--- config.mk ---
export PLATFORM = ihp-sg13g2
export DESIGN_NAME = pck_len_rd_ctrl
export DESIGN_NICKNAME = d
export VERILOG_FILES = /design/src/rtl/pck_len_rd_ctrl.sv
export SDC_FILE = /design/constraint.sdc
export NUM_CORES = 1
export LEC_CHECK = 0
export BUFFER_PORTS_ARGS = -buffer_cell sg13g2_buf_4
export CELL_PAD_IN_SITES_DETAIL_PLACEMENT = 0
export CELL_PAD_IN_SITES_GLOBAL_PLACEMENT = 2
export CORE_ASPECT_RATIO = 1.5
export CORE_MARGIN = 20
export CORE_UTILIZATION = 31
export CTS_CLUSTER_SIZE = 5
export DETAILED_ROUTE_END_ITERATION = 12
export PLACE_DENSITY_LB_ADDON = 0.1
export SLEW_MARGIN = 20
export SYNTH_ARGS = -nofsm -noshare
export SYNTH_HDL_FRONTEND = slang
export SYNTH_SLANG_ARGS = --single-unit
export TNS_END_PERCENT = 100
--- constraint.sdc ---
create_clock -name int_buffer_clk -period 1.3 [get_ports int_buffer_clk]
set_input_delay 0.195 -clock int_buffer_clk [delete_from_list [all_inputs] [get_ports int_buffer_clk]]
set_output_delay 0.195 -clock int_buffer_clk [all_outputs]
set_load 0.02 [all_outputs]
--- src/rtl/pck_len_rd_ctrl.sv ---
// -----------------------------------------------------------------------------
// pck_len_rd_ctrl
// Read-side controller for a packet-length buffer. It pops one entry at a time,
// waits one cycle for the buffer's registered read data, and presents the
// length downstream with a valid/ready handshake. Entries of zero length are
// dropped and flagged with a one-cycle pulse. A sticky flag records any time
// the writer/reader pointer distance exceeds the buffer depth.
//
// Ports
//   int_buffer_clk      in   rising-edge clock
//   int_buffer_rstn     in   asynchronous active-low reset
//   int_buffer_sw_rstn  in   synchronous active-high soft reset
//   wr_ptr_i            in   writer pointer (index + wrap bit), binary
//   rd_en_o             out  read strobe to the buffer (combinational)
//   rd_addr_o           out  read pointer (index + wrap bit)
//   buffer_empty_o      out  wr_ptr_i == read pointer (combinational)
//   rd_data_i           in   buffer read data, valid one cycle after rd_en_o
//   pck_len_o           out  packet length presented downstream
//   pck_len_valid_o     out  pck_len_o valid
//   pck_len_ready_i     in   downstream accepts pck_len_o
//   zero_len_err_o      out  one-cycle pulse: zero-length entry discarded
//   ptr_err_o           out  sticky pointer-distance error
//   fill_level_o        out  wr_ptr_i - read pointer, modulo 2**(ADDR_WIDTH+1)
// -----------------------------------------------------------------------------
module pck_len_rd_ctrl #(
    parameter int DATA_WIDTH = 12,
    parameter int ADDR_WIDTH = 5,
    parameter int DEPTH      = 32
) (
    input  logic                  int_buffer_clk,
    input  logic                  int_buffer_rstn,
    input  logic                  int_buffer_sw_rstn,
    input  logic [ADDR_WIDTH:0]   wr_ptr_i,
    output logic                  rd_en_o,
    output logic [ADDR_WIDTH:0]   rd_addr_o,
    output logic                  buffer_empty_o,
    input  logic [DATA_WIDTH-1:0] rd_data_i,
    output logic [DATA_WIDTH-1:0] pck_len_o,
    output logic                  pck_len_valid_o,
    input  logic                  pck_len_ready_i,
    output logic                  zero_len_err_o,
    output logic                  ptr_err_o,
    output logic [ADDR_WIDTH:0]   fill_level_o
);

    typedef enum logic [1:0] {
        IDLE  = 2'd0,
        WAIT  = 2'd1,
        VALID = 2'd2
    } state_t;

    localparam logic [ADDR_WIDTH:0]   PTR_ZERO = '0;
    localparam logic [ADDR_WIDTH:0]   PTR_ONE  = {{ADDR_WIDTH{1'b0}}, 1'b1};
    localparam logic [ADDR_WIDTH:0]   DEPTH_C  = (ADDR_WIDTH + 1)'(DEPTH);
    localparam logic [DATA_WIDTH-1:0] LEN_ZERO = '0;

    state_t                state_r;
    logic [ADDR_WIDTH:0]   rd_ptr_r;
    logic                  empty_s;
    logic                  rd_en_s;
    logic [ADDR_WIDTH:0]   fill_s;

    // Empty detection, fill level and the read strobe; the soft reset blocks
    // the strobe so no pointer advance can coincide with it.
    always_comb begin
        empty_s = (wr_ptr_i == rd_ptr_r);
        fill_s  = wr_ptr_i - rd_ptr_r;
        rd_en_s = 1'b0;
        if ((state_r == IDLE) && !empty_s && !int_buffer_sw_rstn) begin
            rd_en_s = 1'b1;
        end else begin
            rd_en_s = 1'b0;
        end
    end

    assign rd_en_o        = rd_en_s;
    assign rd_addr_o      = rd_ptr_r;
    assign buffer_empty_o = empty_s;
    assign fill_level_o   = fill_s;

    // Read FSM, read pointer and all registered outputs.
    always_ff @(posedge int_buffer_clk or negedge int_buffer_rstn) begin
        if (!int_buffer_rstn) begin
            state_r         <= IDLE;
            rd_ptr_r        <= PTR_ZERO;
            pck_len_o       <= LEN_ZERO;
            pck_len_valid_o <= 1'b0;
            zero_len_err_o  <= 1'b0;
            ptr_err_o       <= 1'b0;
        end else if (int_buffer_sw_rstn) begin
            state_r         <= IDLE;
            rd_ptr_r        <= PTR_ZERO;
            pck_len_o       <= LEN_ZERO;
            pck_len_valid_o <= 1'b0;
            zero_len_err_o  <= 1'b0;
            ptr_err_o       <= 1'b0;
        end else begin
            // Pulse output: low unless the WAIT branch raises it this edge.
            zero_len_err_o <= 1'b0;
            // A distance above DEPTH can only come from a corrupted pointer.
            if (fill_s > DEPTH_C) begin
                ptr_err_o <= 1'b1;
            end
            case (state_r)
                IDLE: begin
                    if (rd_en_s) begin
                        // Natural binary overflow toggles the wrap bit.
                        rd_ptr_r <= rd_ptr_r + PTR_ONE;
                        state_r  <= WAIT;
                    end
                end
                WAIT: begin
                    pck_len_o <= rd_data_i;
                    if (rd_data_i == LEN_ZERO) begin
                        zero_len_err_o <= 1'b1;
                        state_r        <= IDLE;
                    end else begin
                        pck_len_valid_o <= 1'b1;
                        state_r         <= VALID;
                    end
                end
                VALID: begin
                    if (pck_len_valid_o && pck_len_ready_i) begin
                        pck_len_valid_o <= 1'b0;
                        state_r         <= IDLE;
                    end
                end
                default: begin
                    pck_len_valid_o <= 1'b0;
                    state_r         <= IDLE;
                end
            endcase
        end
    end

endmodule

==> reports/results.txt, run 1 <==
Result of the run: finished with violations
Failing checks: setup timing
Compound-Gate Fraction of Synth Area: 0.0952
Final ANT Viol Nets: 0
Gr usage total: 0.0497
Max-fanout violation count: 0
Reg clk slew, reported paths: 0.04 ns
Port-buffer cells: 50
Clk Latency, worst-skew pair: 0.19 ns
Sw power: 0.359 mW
Pwr Total: 1.72 mW
Top cell type by total area after synthesis: dfrbpq_1
Worst clock skew: 0.00327 ns
Pleak: 261 nW
Peak supply drop: 3.01 mV
Sw Ratio: 0.208
Ant diodes: 0
Int Pwr: 1.36 mW
Area contributors post-synth: dfrbpq_1 (48%), nand2_1 (8.9%), a21oi_1 (6.1%)
Mux share of post-synthesis cell area: 0
H-tree Lvls: 2
# clock sinks: 23
CTS tree: built
CTS root buffer: buf_4
DP HPWL: 4760 um
Synth top area share: 0.477
Max-Cap Viols: 0
Cell Rows: 27
CTS Buffer Depth: 2
Synthesis Warnings: 1
Syn Nets: 169
Tap cells: 0
Crit path max-delay cell type: dfrbpq_2
Die width: 111 um
Register share of total power: 0.612
DRT Pass-1 Iters: 4
Largest family of logic cells by synthesized area: simple AND/OR/NAND/NOR gates
Vias in the first global route: 1285
Nets: 250
Via/cell ratio: 5.50
TritonCTS Buffers: 5
WP buf/inv: 1
Reg2Reg Setup Slack: 0.03 ns
Initial DRC count: 72
Netlist Area Pre-Place: 0.00236 sq mm
XOR/XNOR share of the synthesized area: 0.0922
Initial antenna violation count: 0
Hold Violations, Final: 0
Final-report max-slew violation count: 0
Cell family with most CP delay: compound AO/OA/AOI/OAI gates
Mean post-synth cell area: 16.1 sq um
Final instance area: 0.00337 sq mm
# setup viols final: 4
Tcrit/Tclk final: 1.03
Die Span Y: 147 um
CP max FO: 4
Global-route wire length before repair: 8650 um
Routability Congestion: 0.512
Max-slew headroom: 0.911
Crit-path cells: nand2b_1, a21o_2, a221oi_1, or4_1, xnor2_1, buf_4
Core area: 0.00725 sq mm
Via count: 1249
DP Area: 0.00313 sq mm
Critical path type: reg -> out
Fmax: 0.744 GHz
Routed WL per cell: 25.3 um
Startpoint Class: flop
Slew @ Worst Pin: 0.223 ns
HP Class: in -> reg
Share of post-route cells with drive strength above 1: 0.308
Fin worst setup slack: -0.0435 ns
Cell Pwr Density: 511 mW/mm^2
Combinational share of power: 0.217
WP data required: 1.11 ns
Cell variety after synth: 28
Total Die Area: 0.0163 sq mm
P&R area growth vs syn: 42.8%
Largest net degree at the start of global routing: 9
Post-Place Setup Slack: 0.00252 ns
Crit path DAT: 1.15 ns
I/O pin cnt: 51
Grt total ovfl: 0
Yosys reg bits: 23
Crit path time final: 1.34 ns
Register area share after synthesis: 0.477
Initial cell density of the core: 0.326
Clock power frac: 0.171
Fillers: 464
Setup crit end kind: primary output
Simple-gate share of the synthesized area: 0.283
# DRC: 0
Total wire length: 5740 um
RSZ-0062 raised after global routing: true
Cells after Synth: 147
Max stage delay on crit path: 0.20 ns
[logic make-up (layout without fill, tap and decap cells)]
kind of cell              Yosys count  after routing
AOI/OAI and AO/OA                  23             23
xor gates and xnor gates           15             15
and+or+nand+nor                    75             75
DFF                                23             23
buffers and inverters              11             91
[layout make-up]
type | count | area [sq um] | share of cell area
sequential | 23 | 1130 | 0.336
inverter | 4 | 27.2 | 0.00807
clock buffer | 5 | 72.6 | 0.0215
clock inverter | 1 | 5.44 | 0.00161
timing repair buffer | 81 | 1010 | 0.300
multi-input combinational | 113 | 1120 | 0.334
[cells in the final DEF, fill, tap and decap left out]
cell type  count
and2_2         1
dfrbpq_1      20
buf_2          1
o21ai_1        3
nor2b_2        1
nor3_2         1
nand2_1       28
and3_1         1
or4_1          2
buf_8          4
or2_1          2
nor3_1         1
a21o_2         1
inv_4          1
a21oi_1       15
a221oi_1       2
inv_1          4
nor2_1         8
xor2_1         9
buf_1         27
nand3_1        6
nand2b_1       9
xnor2_1        6
nor2b_1        3
buf_4         54
nand2_2        1
nand3b_1       3
nand4_1        1
a22oi_1        1
and2_1         3
nor4_1         3
dfrbpq_2       3
nor4_2         1
a21oi_2        1
[worst reg2reg max path, stage by stage (launching register included)]
cell	delay [ns]
dfrbpq_2	0.19
buf_1	0.07
xor2_1	0.13
nor4_2	0.16
nand3_1	0.16
and2_2	0.15
buf_1	0.07
buf_1	0.07
xnor2_1	0.09
nor2_1	0.05
[power by group through the flow]
stage               Clock (mW)  Combinational, mW  Sequential [mW]
floorplan                    0              0.138             1.09
global placement             0              0.351             1.06
detailed placement           0              0.354             1.06
CTS                      0.303              0.368             1.05
global route             0.326              0.407             1.06
finish                   0.294              0.375             1.05
[synthesized netlist by cell type]
master	n
and2_2	1
nor2b_1	4
a21oi_1	16
a21o_1	1
or2_1	2
a22oi_1	1
a221oi_1	2
xor2_1	9
nand4_1	1
or4_1	2
nand2b_1	9
buf_16	1
nand2_1	29
and2_1	3
xnor2_1	6
nor3_1	1
dfrbpq_1	23
and3_1	1
nand3b_1	3
inv_1	4
nor3_2	1
nor2_1	8
buf_4	2
nor4_2	1
nand3_1	6
buf_1	4
nor4_1	3
o21ai_1	3
[metrics by stage]
| stage | TNS, ns | hold slack (ns) | std cells | util |
|---|---|---|---|---|
| 2_1_floorplan | 0 | 0.292 | 147 | - |
| 3_3_place_gp | 0 | 0.289 | 209 | 0.432 |
| 3_5_place_dp | 0 | 0.294 | 209 | 0.432 |
| 4_1_cts | -0.139 | 0.156 | 223 | 0.455 |
| 5_1_grt | -0.515 | 0.155 | 227 | 0.465 |
| 6_report | -0.145 | 0.157 | 227 | 0.465 |
[final timing paths]
path                                     startpoint                       end  cells after the start
max                        rd_addr_o[0]$_DFFE_PN0P_           fill_level_o[5]                      6
min                              int_buffer_sw_rstn  rd_addr_o[5]$_DFFE_PN0P_                      2
max reg2reg                rd_addr_o[0]$_DFFE_PN0P_  rd_addr_o[0]$_DFFE_PN0P_                      9
min reg2reg                pck_len_o[5]$_DFFE_PN0P_  pck_len_o[5]$_DFFE_PN0P_                      2
max in group asynchronous           int_buffer_rstn  pck_len_o[6]$_DFFE_PN0P_                      2
min in group asynchronous           int_buffer_rstn  pck_len_o[2]$_DFFE_PN0P_                      1
[registers in the layout, indices dropped and copies added (netlist names)]
name and count:
ptr_err_o 1, pck_len_o 12, rd_addr_o 6, state_r 2
pck_len_valid_o 1, zero_len_err_o 1
[per-layer routing]
layer | up-vias | GRT usage | wire length [um]
Metal4 | 0 | 0 | 25
Metal3 | 11 | 0.0681 | 2250
Metal1 | 669 | - | -
Metal2 | 569 | 0.140 | 3460
Metal5 | - | 0 | 0
[timing repair]
action,CTS,global route
setup endpoints to repair,5,5
pin swaps,8,6
hold buffers,0,0
resized for setup,8,8
setup buffers,8,4
No activity file was read; power rests on OpenSTA's default activity.
==> run 2, diff against run 1 <==
--- a/config.mk
+++ b/config.mk
@@ -14,6 +14,7 @@
 export CTS_CLUSTER_SIZE = 5
 export DETAILED_ROUTE_END_ITERATION = 12
 export PLACE_DENSITY_LB_ADDON = 0.1
+export RECOVER_POWER = 25
 export SLEW_MARGIN = 20
 export SYNTH_ARGS = -nofsm -noshare
 export SYNTH_HDL_FRONTEND = slang
==> run 2 against run 1 <==
  * The flow still finishes with violations (setup timing)
  * Critical path depth unchanged
  * Worst hold slack stayed put
  * Routed wire length up 0.17%
  * Combinational power about the same
  * Via count grew 0.16%
  * Sequential cell count did not move
  * Final area down 0.22%
  * Worst setup slack barely moved
  * Clock-buffer cell count stayed put
  * Sequential power is essentially flat
  * Sequential share of layout area is 0.072 points higher
  * Register-to-register slack about the same
  * Highest routed layer unchanged
==> reports/results.txt, run 2 (synthesis results as in run 1) <==
Result of the run: finished with violations (unchanged)
Failing checks: setup timing (unchanged)
WP data required: 1.11 ns (about the same)
Setup crit end kind: primary output (unchanged)
Max-Cap Viols: 0 (unchanged)
Int Pwr: 1.36 mW (about the same)
# DRC: 0 (unchanged)
Clock power frac: 0.171 (about the same)
Fin worst setup slack: -0.0435 ns (about the same)
CP max FO: 4 (unchanged)
Port-buffer cells: 50 (unchanged)
P&R area growth vs syn: 42.5% (was 42.8%)
Reg clk slew, reported paths: 0.04 ns (about the same)
DP Area: 0.00313 sq mm (unchanged)
Slew @ Worst Pin: 0.223 ns (about the same)
Max stage delay on crit path: 0.20 ns (about the same)
CTS root buffer: buf_4 (unchanged)
Clk Latency, worst-skew pair: 0.19 ns (about the same)
HP Class: in -> reg (unchanged)
Die width: 111 um (unchanged)
TritonCTS Buffers: 5 (unchanged)
CTS Buffer Depth: 2 (unchanged)
Crit path time final: 1.34 ns (about the same)
Cell Pwr Density: 512 mW/mm^2 (was 511 mW/mm^2)
Final instance area: 0.00337 sq mm (about the same)
Core area: 0.00725 sq mm (unchanged)
Most flops, register: pck_len_o (unchanged)
DRT Pass-1 Iters: 4 (unchanged)
Nets: 250 (unchanged)
Routability Congestion: 0.512 (unchanged)
Register share of total power: 0.612 (about the same)
Setup tns final: -0.145 ns (about the same)
Pleak: 261 nW (about the same)
Total wire length: 5750 um (was 5740 um)
Sequential cell area: 0.00113 sq mm (unchanged)
Fmax: 0.744 GHz (unchanged)
Startpoint Class: flop (unchanged)
Via/cell ratio: 5.51 (was 5.50)
Fillers: 464 (unchanged)
Multi-input gate area: 0.00112 sq mm (unchanged)
Max-slew headroom: 0.911 (about the same)
Highest-count cells in the layout ignoring fill and taps: buf_4 (53), nand2_1 (28), buf_1 (28) (was buf_4 (54), nand2_1 (28), buf_1 (27))
Grt total ovfl: 0 (unchanged)
# clock sinks: 23 (unchanged)
Max-fanout violation count: 0 (unchanged)
Vias in the first global route: 1285 (unchanged)
Tcrit/Tclk final: 1.03 (about the same)
Crit-path cells: nand2b_1, a21o_2, a221oi_1, or4_1, xnor2_1, buf_4 (unchanged)
Initial DRC count: 72 (unchanged)
Final ANT Viol Nets: 0 (unchanged)
Crit path DAT: 1.15 ns (about the same)
Initial antenna violation count: 0 (unchanged)
Worst clock skew: 0.00327 ns (unchanged)
Max reg flops: 12 (unchanged)
Die Span Y: 147 um (unchanged)
Routed WL per cell: 25.3 um (about the same)
Cell family with most CP delay: compound AO/OA/AOI/OAI gates (unchanged)
I/O pin cnt: 51 (unchanged)
WP buf/inv: 1 (unchanged)
Pwr Total: 1.72 mW (about the same)
Critical path type: reg -> out (unchanged)
H-tree Lvls: 2 (unchanged)
Total Die Area: 0.0163 sq mm (unchanged)
RSZ-0062 raised after global routing: true (unchanged)
Hold Violations, Final: 0 (unchanged)
Gr usage total: 0.0497 (unchanged)
Final-report max-slew violation count: 0 (unchanged)
Via count: 1251 (was 1249)
Ant diodes: 0 (unchanged)
DP HPWL: 4760 um (unchanged)
Tap cells: 0 (unchanged)
Sw power: 0.359 mW (about the same)
Post-Place Setup Slack: 0.00252 ns (unchanged)
Share of post-route cells with drive strength above 1: 0.304 (was 0.308)
Most common cell after layout, fill and taps aside: buf_4 (unchanged)
CTS tree: built (unchanged)
Crit path max-delay cell type: dfrbpq_2 (unchanged)
Sw Ratio: 0.208 (about the same)
Non-Filler Instances: 227 (unchanged)
Initial cell density of the core: 0.326 (unchanged)
Cell Rows: 27 (unchanged)
Global-route wire length before repair: 8650 um (unchanged)
Peak supply drop: 3.01 mV (unchanged)
Largest net degree at the start of global routing: 9 (unchanged)
# setup viols final: 4 (unchanged)
Combinational share of power: 0.217 (about the same)
Cell Count Post-Placement: 209 (unchanged)
==> run 2: changes by cell type in the layout (fill, tap and decap cells not counted) <==
cell / change
buf_4: -1
buf_1: +1
==> run 2: final cells by class <==
class | instances | share of cell area
multi-input combinational | 113 | 0.334
clock inverter | 1 | 0.00162
timing repair buffer | 81 | 0.298
inverter | 4 | 0.00809
sequential | 23 | 0.336
clock buffer | 5 | 0.0216
==> run 2: routing by layer <==
metal	track usage	up-vias	routed length, um
Metal4	0	0	25
Metal1	-	669	-
Metal2	0.140	571	3470
Metal5	0	-	0
Metal3	0.0681	11	2260
==> run 2: metrics by stage <==
step | hold WS, ns | utilization
2_1_floorplan | 0.292 | -
3_3_place_gp | 0.289 | 0.432
3_5_place_dp | 0.294 | 0.432
4_1_cts | 0.156 | 0.455
5_1_grt | 0.155 | 0.464
6_report | 0.157 | 0.464
==> run 2: what timing repair did <==
action / 4_1_cts / 5_1_grt
resized for setup: 8 / 8
pin swaps: 8 / 6
hold buffers: 0 / 0
setup endpoints to repair: 5 / 5
setup buffers: 8 / 4
==> run 2: path summary, 6_finish.rpt <==
check	end	from	cells past startpoint	slack, ns
max reg2reg	rd_addr_o[0]$_DFFE_PN0P_	rd_addr_o[0]$_DFFE_PN0P_	9	0.03
max	fill_level_o[5]	rd_addr_o[0]$_DFFE_PN0P_	6	-0.04
min reg2reg	pck_len_o[5]$_DFFE_PN0P_	pck_len_o[5]$_DFFE_PN0P_	2	0.30
min in group asynchronous	pck_len_o[2]$_DFFE_PN0P_	int_buffer_rstn	1	0.33
min	rd_addr_o[5]$_DFFE_PN0P_	int_buffer_sw_rstn	2	0.16
max in group asynchronous	pck_len_o[6]$_DFFE_PN0P_	int_buffer_rstn	2	0.68
==> run 2: power by group through the flow <==
stage / combinational [mW] / sequential, mW / clock, mW
finish: 0.374 / 1.05 / 0.294
global route: 0.406 / 1.06 / 0.326
CTS: 0.368 / 1.05 / 0.303
detailed placement: 0.354 / 1.06 / 0
global placement: 0.351 / 1.06 / 0
floorplan: 0.138 / 1.09 / 0
==> run 3, diff against run 2 <==
--- a/config.mk
+++ b/config.mk
@@ -5,12 +5,13 @@
 export SDC_FILE = /design/constraint.sdc
 export NUM_CORES = 1
 export LEC_CHECK = 0
+export ABC_AREA = 1
 export BUFFER_PORTS_ARGS = -buffer_cell sg13g2_buf_4
 export CELL_PAD_IN_SITES_DETAIL_PLACEMENT = 0
 export CELL_PAD_IN_SITES_GLOBAL_PLACEMENT = 2
 export CORE_ASPECT_RATIO = 1.5
 export CORE_MARGIN = 20
-export CORE_UTILIZATION = 31
+export CORE_UTILIZATION = 29
 export CTS_CLUSTER_SIZE = 5
 export DETAILED_ROUTE_END_ITERATION = 12
 export PLACE_DENSITY_LB_ADDON = 0.1
==> run 3 against run 2 <==
  * The run still ends with setup timing unresolved
  * Synthesized area is 8.2% lower
  * Clock-buffer cell count is 2 higher
  * Clock skew is 0.0013 ns higher
  * Maximum frequency is 0.15% lower
  * Routed wire length is 6.4% lower
  * Worst hold slack better by 0.032 ns
  * Sequential share of layout area is 0.82 points higher
  * Synthesized cell count is 1.4% higher
==> reports/results.txt, run 3 <==
HP Class: in -> reg (unchanged)
Critical path type: reg -> out (unchanged)
Vias in the first global route: 1253 (was 1285)
Non-Filler Instances: 238 (was 227)
Worst clock skew: 0.00453 ns (was 0.00327 ns)
Synth top area share: 0.520 (was 0.477)
Synth Flop Type: dfrbpq_1 (unchanged)
Initial antenna violation count: 0 (unchanged)
Most common cell after layout, fill and taps aside: buf_4 (unchanged)
Total Die Area: 0.0161 sq mm (was 0.0163 sq mm)
Area contributors post-synth: dfrbpq_1 (52%), nand2_1 (9.0%), inv_1 (7.5%) (was dfrbpq_1 (48%), nand2_1 (8.9%), a21oi_1 (6.1%))
Tap cells: 0 (unchanged)
Final ANT Viol Nets: 0 (unchanged)
RSZ-0062 raised after global routing: true (unchanged)
Most flops, register: pck_len_o (unchanged)
Hold_buf cts: 0 (unchanged)
CTS Buffer Depth: 2 (unchanged)
# setup viols final: 2 (was 4)
CTS tree: built (unchanged)
Routability Congestion: 0.547 (was 0.512)
Hold Violations, Final: 0 (unchanged)
Cells after Synth: 149 (was 147)
Register area share after synthesis: 0.520 (was 0.477)
Int Pwr: 1.37 mW (was 1.36 mW)
Count leader, synth: inv_1 (was nand2_1)
Total wire length: 5380 um (was 5750 um)
Pleak: 262 nW (was 261 nW)
Cell Rows: 27 (unchanged)
Cell Count Post-Placement: 206 (was 209)
Result of the run: finished with violations (unchanged)
Highest-count cells in the layout ignoring fill and taps: buf_4 (53), buf_1 (32), inv_1 (29) (was buf_4 (53), nand2_1 (28), buf_1 (28))
Via/cell ratio: 4.97 (was 5.51)
Largest net degree at the start of global routing: 9 (unchanged)
Sw Ratio: 0.207 (was 0.208)
Synth cell count leaders: inv_1 (30), nand2_1 (27), dfrbpq_1 (23) (was nand2_1 (29), dfrbpq_1 (23), a21oi_1 (16))
Top cell type by total area after synthesis: dfrbpq_1 (unchanged)
DP HPWL: 4250 um (was 4760 um)
Grt total ovfl: 0 (unchanged)
Final-report max-slew violation count: 0 (unchanged)
Initial cell density of the core: 0.303 (was 0.326)
DRT Pass-1 Iters: 4 (unchanged)
H-tree Lvls: 2 (unchanged)
Ant diodes: 0 (unchanged)
# DRC: 0 (unchanged)
Mean post-synth cell area: 14.6 sq um (was 16.1 sq um)
Crit path time final: 1.35 ns (was 1.34 ns)
Initial DRC count: 43 (was 72)
Via count: 1183 (was 1251)
Routed WL per cell: 22.6 um (was 25.3 um)
WP data required: 1.11 ns (about the same)
I/O pin cnt: 51 (unchanged)
Core area: 0.00715 sq mm (was 0.00725 sq mm)
Share of post-route cells with drive strength above 1: 0.324 (was 0.304)
CP max FO: 2 (was 4)
Clk Latency, worst-skew pair: 0.19 ns (about the same)
Max-Cap Viols: 0 (unchanged)
Peak supply drop: 5.71 mV (was 3.01 mV)
P&R area growth vs syn: 51.5% (was 42.5%)
Fin worst setup slack: -0.0455 ns (was -0.0435 ns)
Setup crit end kind: primary output (unchanged)
Netlist Area Pre-Place: 0.00217 sq mm (was 0.00236 sq mm)
Register share of total power: 0.611 (was 0.612)
Failing checks: setup timing (unchanged)
Startpoint Class: flop (unchanged)
Reg clk slew, reported paths: 0.05 ns (was 0.04 ns)
Die width: 111 um (about the same)
Clock power frac: 0.182 (was 0.171)
Gr usage total: 0.0477 (was 0.0497)
Yosys reg bits: 23 (unchanged)
Crit path DAT: 1.15 ns (about the same)
Die Span Y: 146 um (was 147 um)
Nets: 259 (was 250)
Synthesis Warnings: 1 (unchanged)
Syn Nets: 171 (was 169)
Max-slew headroom: 0.896 (was 0.911)
Port-buffer cells: 50 (unchanged)
Max-fanout violation count: 0 (unchanged)
Global-route wire length before repair: 8290 um (was 8650 um)
Max reg flops: 12 (unchanged)
TritonCTS Buffers: 5 (unchanged)
Pwr Total: 1.73 mW (was 1.72 mW)
Cell Pwr Density: 527 mW/mm^2 (was 512 mW/mm^2)
Tcrit/Tclk final: 1.04 (was 1.03)
Combinational share of power: 0.207 (was 0.217)
Slew @ Worst Pin: 0.260 ns (was 0.223 ns)
# clock sinks: 23 (unchanged)
Fmax: 0.743 GHz (was 0.744 GHz)
CTS root buffer: buf_4 (unchanged)
Cell variety after synth: 18 (was 28)
Sw power: 0.359 mW (about the same)
## run 3: cell types whose count changed in the layout (fill, tap and decap cells not counted), sizes merged, moves of 3 or more
cell,previous run,this run
a21oi,16,7
buf,86,91
inv,5,31
nand2b,9,0
nand3b,3,0
nand4,1,4
nor2,8,15
nor4,4,1
o21ai,3,16
xnor2,6,2
## run 3: worst max-delay path, cell delays in order, from the launching register on
cell	delay [ns]
dfrbpq_2	0.20
inv_2	0.04
nor2_2	0.05
o21ai_1	0.09
nand2_1	0.06
nand2_2	0.08
nand2_2	0.04
nand3_1	0.11
nand2_1	0.07
nand2_2	0.05
and2_1	0.09
buf_8	0.08
## run 3: kinds of logic after synthesis
family / synth area share
compound gates: 0.0962
simple gates: 0.231
flops: 0.520
xor+xnor: 0.0603
buf+inv: 0.0929
## run 3: what timing repair did
item / CTS / global route
pin swaps: 7 / 10
setup endpoints to repair: 4 / 9
resized for setup: 13 / 8
setup buffers: 20 / 5
## run 3: layer usage
layer / up-vias / GRT usage / wire (um)
Metal5: - / 0 / 0
Metal4: 0 / 0 / 68
Metal3: 14 / 0.0672 / 2070
Metal2: 509 / 0.132 / 3250
Metal1: 660 / - / -
## run 3: path summary, 6_finish.rpt
kind                                                from  slack [ns]  cells after the start                     endpoint
worst max-delay path            rd_addr_o[0]$_DFFE_PN0P_       -0.05                     11              fill_level_o[5]
worst min-delay path                        rd_data_i[2]        0.19                      3     pck_len_o[2]$_DFFE_PN0P_
worst max register to register  rd_addr_o[1]$_DFFE_PN0P_       -0.01                     12        ptr_err_o$_DFFE_PN0P_
worst min register to register  pck_len_o[9]$_DFFE_PN0P_        0.30                      2     pck_len_o[9]$_DFFE_PN0P_
max in group asynchronous                int_buffer_rstn        0.73                      2     rd_addr_o[5]$_DFFE_PN0P_
min in group asynchronous                int_buffer_rstn        0.26                      1  pck_len_valid_o$_DFFE_PN0P_
## run 3: area by class of cell
cell class                 instances  area [sq um]
clock inverter                     1          5.44
sequential                        23          1130
multi-input combinational         93           878
timing repair buffer              84          1010
fill                             449          3870
inverter                          30           171
clock buffer                       7          87.1
## run 3: metrics by stage
stage	TNS [ns]	utilization	area, sq um	setup WS (ns)	hold slack (ns)
3_5_place_dp	-0.00788	0.410	2930	-0.00788	0.288
6_report	-0.0522	0.459	3290	-0.0455	0.189
4_1_cts	-0.0944	0.450	3220	-0.0377	0.182
5_1_grt	-0.446	0.459	3290	-0.140	0.180
2_1_floorplan	0	-	2170	0.0487	0.292
3_3_place_gp	0	0.410	2930	0.00996	0.284
## run 3: power by group through the flow
stage          clock [mW]  sequential [mW]  combinational, mW
6_report            0.316             1.06              0.359
4_1_cts             0.329             1.06              0.349
5_1_grt             0.354             1.06              0.392
2_1_floorplan           0             1.09              0.120
3_3_place_gp            0             1.07              0.315
3_5_place_dp            0             1.07              0.317
